<file path="config.mk">
export PLATFORM = asap7
export DESIGN_NAME = mul_div_unit
export DESIGN_NICKNAME = d
export VERILOG_FILES = /design/src/rtl/mul_div_unit.sv
export SDC_FILE = /design/constraint.sdc
export NUM_CORES = 1
export LEC_CHECK = 0
export CAP_MARGIN = 20
export CORE_ASPECT_RATIO = 1.4
export CORE_MARGIN = 1.5
export CORE_UTILIZATION = 50
export CORNER = TC
export CTS_CLUSTER_SIZE = 25
export DETAILED_ROUTE_END_ITERATION = 10
export DONT_BUFFER_PORTS = 1
export MAX_ROUTING_LAYER = M5
export PLACE_DENSITY = 0.68
export SLEW_MARGIN = 15
export SYNTH_ARGS = -nofsm -noshare
export SYNTH_HDL_FRONTEND = slang
export SYNTH_SLANG_ARGS = --single-unit
</file>
<file path="constraint.sdc">
# times in ps, capacitances in fF
create_clock -name clk -period 1850 [get_ports clk]
set_clock_uncertainty 20 [all_clocks]
set_input_delay 92.5 -clock clk [delete_from_list [all_inputs] [get_ports clk]]
set_output_delay 92.5 -clock clk [all_outputs]
set_load 5 [all_outputs]
</file>
<file path="src/rtl/mul_div_unit.sv">
// Iterative 32-bit unsigned multiply/divide unit (MUL, DIVU, REMU, MULHU).
// One shift-add or restoring-divide step per cycle; result written to reg_file via a one-cycle strobe.
module mul_div_unit (
  input  logic        clk,
  input  logic        reset,
  input  logic        start,
  input  logic [1:0]  op,
  input  logic [31:0] operand_a,
  input  logic [31:0] operand_b,
  input  logic [4:0]  dest_address,
  output logic        busy,
  output logic        write,
  output logic [4:0]  write_address,
  output logic [31:0] write_data
);

  typedef enum logic [1:0] {IDLE, RUN, DONE} state_t;
  typedef enum logic [1:0] {
    OP_MUL   = 2'b00,
    OP_DIVU  = 2'b01,
    OP_REMU  = 2'b10,
    OP_MULHU = 2'b11
  } op_t;

  state_t      state;
  op_t         op_q;
  logic [5:0]  count;
  logic [31:0] a_q;
  logic [31:0] b_q;
  logic [4:0]  dest_q;
  logic [63:0] acc;
  logic [63:0] acc_next;
  logic [32:0] sum;
  logic [32:0] trial;
  logic [31:0] result;
  logic        run_is_mul;
  logic        start_is_mul;

  assign run_is_mul   = (op_q == OP_MUL) || (op_q == OP_MULHU);
  assign start_is_mul = (op == 2'b00) || (op == 2'b11);

  // Divide trial uses the bit shifted out of rem so divisors >= 2^31 stay exact.
  always_comb begin
    sum      = {1'b0, acc[63:32]} + (acc[0] ? {1'b0, a_q} : 33'd0);
    trial    = acc[63:31] - {1'b0, b_q};
    acc_next = acc;
    if (run_is_mul) begin
      acc_next = {sum, acc[31:1]};
    end else if (!trial[32]) begin
      acc_next = {trial[31:0], acc[30:0], 1'b1};
    end else begin
      acc_next = {acc[62:0], 1'b0};
    end
    case (op_q)
      OP_MUL, OP_DIVU: result = acc_next[31:0];
      default:         result = acc_next[63:32];
    endcase
  end

  always_ff @(posedge clk) begin
    if (reset) begin
      state         <= IDLE;
      op_q          <= OP_MUL;
      count         <= '0;
      a_q           <= '0;
      b_q           <= '0;
      dest_q        <= '0;
      acc           <= '0;
      busy          <= 1'b0;
      write         <= 1'b0;
      write_address <= '0;
      write_data    <= '0;
    end else begin
      write <= 1'b0;
      case (state)
        // The edge that leaves DONE may accept a new start, giving 33-cycle throughput.
        IDLE, DONE: begin
          if (start) begin
            op_q   <= op_t'(op);
            a_q    <= operand_a;
            b_q    <= operand_b;
            dest_q <= dest_address;
            acc    <= start_is_mul ? {32'd0, operand_b} : {32'd0, operand_a};
            count  <= '0;
            busy   <= 1'b1;
            state  <= RUN;
          end else begin
            busy  <= 1'b0;
            state <= IDLE;
          end
        end
        RUN: begin
          acc   <= acc_next;
          count <= count + 6'd1;
          if (count == 6'd31) begin
            count         <= '0;
            write         <= 1'b1;
            write_address <= dest_q;
            write_data    <= result;
            state         <= DONE;
          end
        end
        default: begin
          busy  <= 1'b0;
          state <= IDLE;
        end
      endcase
    end
  end

endmodule
</file>
; Word-level counts from Yosys, hierarchy flattened
; Cells that the tools add are included.
[totals]
reg_bits = 182
elab_cells = 51
latchBits = 0
output_inout_bits = 39
mem_count = 0
mem_bits_rw = 0
inputBits = 74
romBits = 0
[op_classes]
eq_ne = 8
bitwise_logic = 1
order_cmp = 0
div = 0
multipliers = 0
n_addsub = 3
n_shift = 0
n_reduce_logical = 12
mux = 16
[op_table]
columns = op, n
row1 = 64-bit two-way mux, 3
row2 = 64-bit one-hot mux with 2 select lines, 1
row3 = 32-bit two-way mux, 3
row4 = 32-bit by 32-bit adder with 33-bit output, 1
row5 = 33-bit by 32-bit subtractor with 33-bit output, 1
row6 = 6-bit two-way mux, 2
row7 = 6-bit one-hot mux with 2 select lines, 1
row8 = 6-bit by 1-bit adder with 6-bit output (second input constant), 1
row9 = 2-bit equality test (second input constant), 3
row10 = 6-bit by 5-bit equality test with 1-bit output (second input constant), 1
row11 = 2-bit logical NOT, 3
row12 = 2-bit AND reduction, 3
row13 = 2-bit OR reduction, 3
row14 = 2-bit by 1-bit equality test with 1-bit output (second input constant), 2
row15 = 2-bit != test (second input constant), 2
row16 = 2-bit one-hot mux with 2 select lines, 1
row17 = 1-bit two-way mux, 3
row18 = 1-bit logical OR, 2
row19 = 2-bit two-way mux, 1
row20 = 1-bit one-hot mux with 2 select lines, 1
row21 = 2-bit nonzero test, 1
row22 = 1-bit inverter, 1

; Logic depth before layout (Yosys ltp)
; Gate-level depths: netlist of the first run.
[logic_depth]
depth_word = 5
ltp_mapped = 17
ltp_nobuf = 12

; Worst setup path before layout of the first run
; Ideal clock, no wire load.
[synth_path]
path_kind = register to register
start = register acc[0]
end = register acc[63]
stages_incl_launch_ff = 18
path_buffers = 5
t_arrival_ps = 600.6
period_less_slack_ps = 641.1
setup_slack_ps = 1208.9
required_ps = 1809.5
setup_time_ps = 20.5
cell_sequence = DFFHQNx1 > BUFx2 > BUFx2 > BUFx2 > BUFx2 > BUFx2 > OR3x1 > FAx1 > INVx1 > OR4x1 > OA21x2 > AO32x1 > AO21x1 > AOI211x1 > OA21x2 > OR3x1 > AND4x1 > AO32x1
[synth_via]
elab_chain_len = 4
[synth_lines]
columns = element, line
row1 = "start, declared", 31  ; logic [63:0] acc;
row2 = "start signal, assigned", 83  ; acc <= start_is_mul ? {32'd0, operand_b} : {32'd0, operand_a};
row3 = "start signal, assigned", 93  ; acc <= acc_next;
row4 = 32-bit two-way mux, 44  ; sum = {1'b0, acc[63:32]} + (acc[0] ? {1'b0, a_q} : 33'd0);
row5 = 32-bit by 32-bit adder with 33-bit output, 44
row6 = 64-bit two-way mux, 47  ; if (run_is_mul) begin
row7 = 64-bit one-hot mux with 2 select lines, 75  ; case (state)
; No other way between the ends.
; A chain may end at the register's enable or synchronous reset.

; Worst setup path after layout of the first run
[layout_path]
start = register op_q[1]
end = register acc[31]
[layout_via]
elab_chain_len = 4
word_cells_on_any_way = 5
classes_between = eq/ne: 1 / mux: 2 / reduce/logical: 2
[layout_lines]
columns = element, line
row1 = "start, declared", 26  ; op_t op_q;
row2 = "start signal, assigned", 79  ; op_q <= op_t'(op);
row3 = 2-bit equality test or 2-bit logical NOT (tied branches), 39  ; assign run_is_mul = (op_q == OP_MUL) || (op_q == OP_MULHU);
row4 = 1-bit logical OR *, 39
row5 = 64-bit two-way mux *, 47
row6 = 64-bit one-hot mux with 2 select lines *, 75
; Mark *: on every way between the ends. The rest lies on a longest branch, timed or not.

==> metrics.yaml, run 1 <==
clock_latency_ps: 86
finalSetupTns_ps: 0
wire_per_inst_um: 3.18
grt_pass1_vias: 16400
status: "complete, no violations"
ctsResizeCount: 0
dr_wl_m3_um: 3170
final-setup-viol-count: 0
hold_violations: 0
fmax_mhz: 1380
h-tree-depth: 4
synth_top_flop_cell: "DFFHQNx1"
vias: 18900
p_leak_uw: 0.219
synth.yosys.warnings: 1
critical_path_class: "flip-flop to flip-flop"
synth_cells: 2001
final_util_pct: 51.6
grt_max_degree: 114
m2_length_um: 2330
cts_post_setup_buffers_inserted: 0
period_needed_ps: 725
power_density_nw_per_um2: 1790
core_area_sq_um: 465
slowest_delay_ps: 145
avgSynthCellArea_sq_um: 0.118
clk_path_buf_depth: 2
clkSlewWorstSetupHoldPaths_ps: 21
cp_slowest_cell: "NAND2x1"
start_util_pct: 50.8
drtPass1Iterations: 6
cp_cell_sequence: "BUFx3, INVx1, NAND2x1, AND2x2, BUFx3, AND3x1, AO21x1, AO221x1, AND2x2"
reg2reg_depth: 9
dieArea_sq_um: 613
required_ps: 1896
die-width_um: 21.4
fin_nets: 1951
slew_viol_final: 0
io_pins: 113
m4_length_um: 890
whs_path_depth: 1
syn-cell-area_sq_um: 236
row_count: 94
rsz0062_at_grt: "false"
viasPerCell: 9.10
drc: 0
die_y_um: 28.7
cts_tree: "built"
hold_path.class: "primary input to flip-flop"
ys_seq_elements: 182
grt_pass1_wl_um: 9660
synth_area_leaders: "DFFHQNx1 (22%), XNOR2x2 (8.0%), AO21x1 (6.9%), OA211x2 (6.1%), NAND2x1 (5.8%)"
cp_data_arrival_time_ps: 771
gp_congestion: 0.712
ant_nets: 0
grt_overflow: 0
async_flop_share_pct: 0
ys_types: 44
dp_hpwl_um: 4880
synth.most_common_cell: "AO21x1"
crit_fanout: 51
synth_largest_area_cell: "DFFHQNx1"
place.port_buffers: 0
clock_sinks: 182
area_growth_pct: 1.61
grt_usage_pct: 16.4
synth.net_count: 2077
worst_pin_slew_ps: 309
netlist.area_leader.share_pct: 22.5
peakVddDrop_mv: 0.858
diodes: 0
routed_wl_um: 6610
drt_iter0_markers: 508
drive_gt1_share_pct: 38.2
start_kind: "flip-flop"
endpoint_kind: "flip-flop"
cts_buffers: 17
cts_root_buf: "BUFx8"
drv_cap: 0
fin_crit_sh_pct: 39.2
relSlewSlack_pct: 3.44
seq_area_frac_synth_pct: 22.5
synthTopCellsByCount: "AO21x1 (187), DFFHQNx1 (182), BUFx2 (157), NAND2x1 (157), AND2x2 (140)"
[stage by stage]
step	hold slack [ps]	worst slack [ps]	cell area, sq um	cells	total power [uW]
after floorplan	38.6	1209	236	2001	281
after global placement	41.6	1111	230	2033	295
after detailed placement	42.2	1098	230	2033	296
after CTS	0.00344	1089	239	2074	427
after global routing	0.363	1113	240	2076	438
final	2.19	1125	240	2076	429
[timing repair]
item,CTS,global route
endpoints found under the setup margin,0,0
hold endpoints to repair,21,0
hold buffers,9,0
[cell type report]
class | count | area [sq um]
Timing Repair Buffer | 24 | 2.14
Multi-Input combinational cell | 1525 | 165
Fill cell | 2358 | 225
Clock inverter | 14 | 3.38
Sequential cell | 182 | 53.1
Tap cell | 188 | 5.48
Inverter | 125 | 5.51
Clock buffer | 18 | 5.51
[per-layer routing]
metal | GRT usage [%] | share of wire, % | vias up
M7 | - | 0 | -
M6 | - | 0 | 0
M5 | 3.15 | 3.4 | 0
M4 | 3.60 | 13 | 156
M3 | 25.0 | 48 | 1552
M2 | 29.4 | 35 | 10300
M1 | - | - | 6864
[where the power goes]
part           switching (uW)  internal, uW  leakage (uW)
logic                    78.7          72.4         0.166
registers                17.8           127        0.0408
clock network            62.3          70.4        0.0114
[cells in the final DEF, fill, tap and decap left out, types with 66 or more instances in the layout]
| master | Yosys | layout |
|---|---|---|
| AND3x1 | 73 | 73 |
| OA211x2 | 124 | 124 |
| NOR2x1 | 87 | 87 |
| NAND2x1 | 157 | 157 |
| INVx1 | 124 | 123 |
| AO32x1 | 66 | 66 |
| AND2x2 | 140 | 140 |
| XNOR2x2 | 117 | 117 |
| OR2x2 | 103 | 103 |
| DFFHQNx1 | 182 | 181 |
| OA21x2 | 103 | 103 |
| AO21x1 | 187 | 186 |
[logic make-up after synthesis]
group                      after synthesis  synth area share [%]
and+or+nand+nor                        708                  27.1
adders and majority gates               29                  1.67
AOI/OAI and AO/OA                      655                  31.9
DFF                                    182                  22.5
xor gates and xnor gates               133                  9.05
buffers and inverters                  294                  7.74
[registers in the layout (all words and copies together) (netlist names)]
name / count
acc: 64
a_q: 32
b_q: 32
write_data: 32
count: 6
dest_q: 5
write_address: 5
op_q: 2
state: 2
busy: 1
write: 1
[final timing paths]
path	from	end	slack [ps]
max	op_q[1]$_SDFFE_PP0P_	acc[31]$_SDFFE_PP0P_	1125
min	operand_b[21]	b_q[21]$_SDFFE_PP0P_	2
min reg2reg	write_data[25]$_SDFFE_PP0P_	write_data[25]$_SDFFE_PP0P_	43
max reg2reg	op_q[1]$_SDFFE_PP0P_	acc[31]$_SDFFE_PP0P_	1125
[worst max-delay path, delay by kind of cell (launching register included)]
family / cells / cell delay, ps
AND/OR/NAND/NOR: 4 / 293
buffers and inverters: 3 / 250
flip-flops: 1 / 50
AO/OA/AOI/OAI: 2 / 46
Note: power is estimated with default switching activity, not from simulation.
==> run 2: changes to the inputs <==
Settings changed: PLACE_DENSITY 0.68 to 0.7.
Clock period 1850 ps to 605 ps, I/O delays scaled along.
==> run 2 against run 1 <==
Against the previous run:
- count of clock-buffer cells in the layout rose by 2
- non-clock buffer count is 306 higher
- via count up 9.3%
- first-iteration DRC count up 4.5%
- register-to-register slack worse by 1100 ps
- global-route usage up 1.9 points
- critical path depth up 2
- worst setup slack lost 1100 ps
- cell area increased by 9.5%
- worst hold slack got worse by 0.63 ps
- critical path type unchanged
- largest power group unchanged
- highest routed layer unchanged
==> metrics.yaml, run 2 (synthesis gave the netlist of run 1 again) <==
required_ps: 657  # -1239 ps
pre_cts_slack_ps: 57.0  # -1041 ps
relSlewSlack_pct: 23.6  # +20 points
grt_max_degree: 129  # +13%
cts_tree: "built"
wire_per_inst_um: 3.12  # -2.2%
setup_slack_ps: 37.6  # -1088 ps
cp_data_arrival_time_ps: 619  # -151 ps
fmax_mhz: 1760  # +28%
dp_hpwl_um: 5140  # +5.3%
endpoint_kind: "flip-flop"
peakVddDrop_mv: 3.03  # +250%
power_density_nw_per_um2: 5210  # +190%
status: "complete, no violations"
mostFrequentLayoutCell: "BUFx2"
drc: 0  # unchanged
place_inst: 2066  # +1.6%
cp_cell_sequence: "FAx1, MAJx2, OA211x2, OR2x2, AO211x2, AO21x2, NAND2x2, OA211x2, OR3x1, AOI21x1, BUFx2"
start_kind: "flip-flop"
grt_pass1_wl_um: 10700  # +11%
dieArea_sq_um: 613  # unchanged
diodes: 0  # unchanged
clock_sinks: 182  # unchanged
h-tree-depth: 4  # unchanged
gp_congestion: 0.746  # +4.7%
clk_path_buf_depth: 2  # unchanged
top_register: "acc"
largest_register_ffs: 64  # unchanged
viasPerCell: 8.67  # -4.7%
cp_slowest_cell: "DFFHQNx1"
critical_path_class: "flip-flop to flip-flop"
vias: 20700  # +9.3%
final-setup-viol-count: 0  # unchanged
period_needed_ps: 567  # -157 ps
core_area_sq_um: 465  # unchanged
finalSetupTns_ps: 0  # unchanged
power.total_uw: 1370  # +220%
drive_gt1_share_pct: 46.8  # +8.6 points
fin_crit_sh_pct: 93.8  # +55 points
grt_usage_pct: 18.3  # +1.9 points
fin_cells: 2382  # +15%
clock_latency_ps: 90  # +4 ps
fin_nets: 2257  # +16%
io_pins: 113  # unchanged
hold_path.class: "primary input to flip-flop"
cts_root_buf: "BUFx8"
die_y_um: 28.7  # unchanged
ant_nets: 0  # unchanged
cts_post_setup_buffers_inserted: 0  # unchanged
cts_hold_buf: 281  # +272
p_leak_uw: 0.246  # +13%
holdWs_ps: 1.56  # -0.628 ps
crit_fanout: 24  # -53%
cts_buffers: 17  # unchanged
crit_family: "compound AO/OA/AOI/OAI gates"
slowest_delay_ps: 82  # -63 ps
cp.buffers_inverters: 1  # -2
hold_violations: 0  # unchanged
clkSlewWorstSetupHoldPaths_ps: 19  # about the same
worst_pin_slew_ps: 245  # -64.4 ps
grt_overflow: 0  # unchanged
num-fill-cells: 2499  # +6.0%
rsz0062_at_grt: "false"
area_growth_pct: 11.3
row_count: 94  # unchanged
drtPass1Iterations: 4  # -2
start_util_pct: 50.8  # unchanged
routed_wl_um: 7420  # +12%
path_common_cell: "OA211x2"
ctsResizeCount: 0  # unchanged
die-width_um: 21.4  # unchanged
drt_iter0_markers: 531  # +4.5%
drv_cap: 0  # unchanged
slew_viol_final: 0  # unchanged
place.port_buffers: 0  # unchanged
grt_pass1_vias: 18400  # +12%
layout_common_cells: "BUFx2 (285), AO21x1 (186), DFFHQNx1 (181), NAND2x1 (157), AND2x2 (140)"
[run 2: through the flow]
step                      utilization [%]  cell area (sq um)
after floorplan                         -                236
after global placement               50.2                233
after detailed placement             50.2                233
after CTS                            56.5                262
after global routing                 56.5                263
final                                56.5                263
[run 2: area by class of cell]
type                       count  area [sq um]  share of cell area (%)
timing repair buffer         330          25.4                    9.66
multi-input combinational   1525           165                    62.7
inverter                     125          5.51                    2.10
tap                          188          5.48                    2.09
clock inverter                12          2.27                   0.866
clock buffer                  20          6.25                    2.38
sequential                   182          53.1                    20.2
[run 2: final timing paths]
| path | start | end | slack [ps] | depth (start not counted) |
|---|---|---|---|---|
| worst max-delay path | acc[32]$_SDFFE_PP0P_ | acc[33]$_SDFFE_PP0P_ | 38 | 11 |
| worst min-delay path | operand_a[5] | acc[5]$_SDFFE_PP0P_ | 2 | 5 |
| worst max register to register | acc[32]$_SDFFE_PP0P_ | acc[33]$_SDFFE_PP0P_ | 38 | 11 |
| worst min register to register | write_data[1]$_SDFFE_PP0P_ | write_data[1]$_SDFFE_PP0P_ | 44 | 1 |
[run 2: where the power goes]
group          leakage, uW  internal, uW  switching, uW
clock network       0.0118           237            183
registers           0.0408           390           44.7
logic                0.194           252            263
[run 2: worst min-delay path: stages]
cell and delay (ps):
BUFx2 15, BUFx2 18, AO21x1 20, AO32x1 18, OA21x2 23
[run 2: per-layer routing]
metal	vias up	GRT usage [%]	share of wire (%)	wire [um]
M1	7476	-	-	-
M2	11200	29.3	32	2380
M3	1732	30.6	51	3790
M4	204	3.66	12	922
M5	0	4.31	4.4	323
M6	0	-	0	0
M7	-	-	0	0
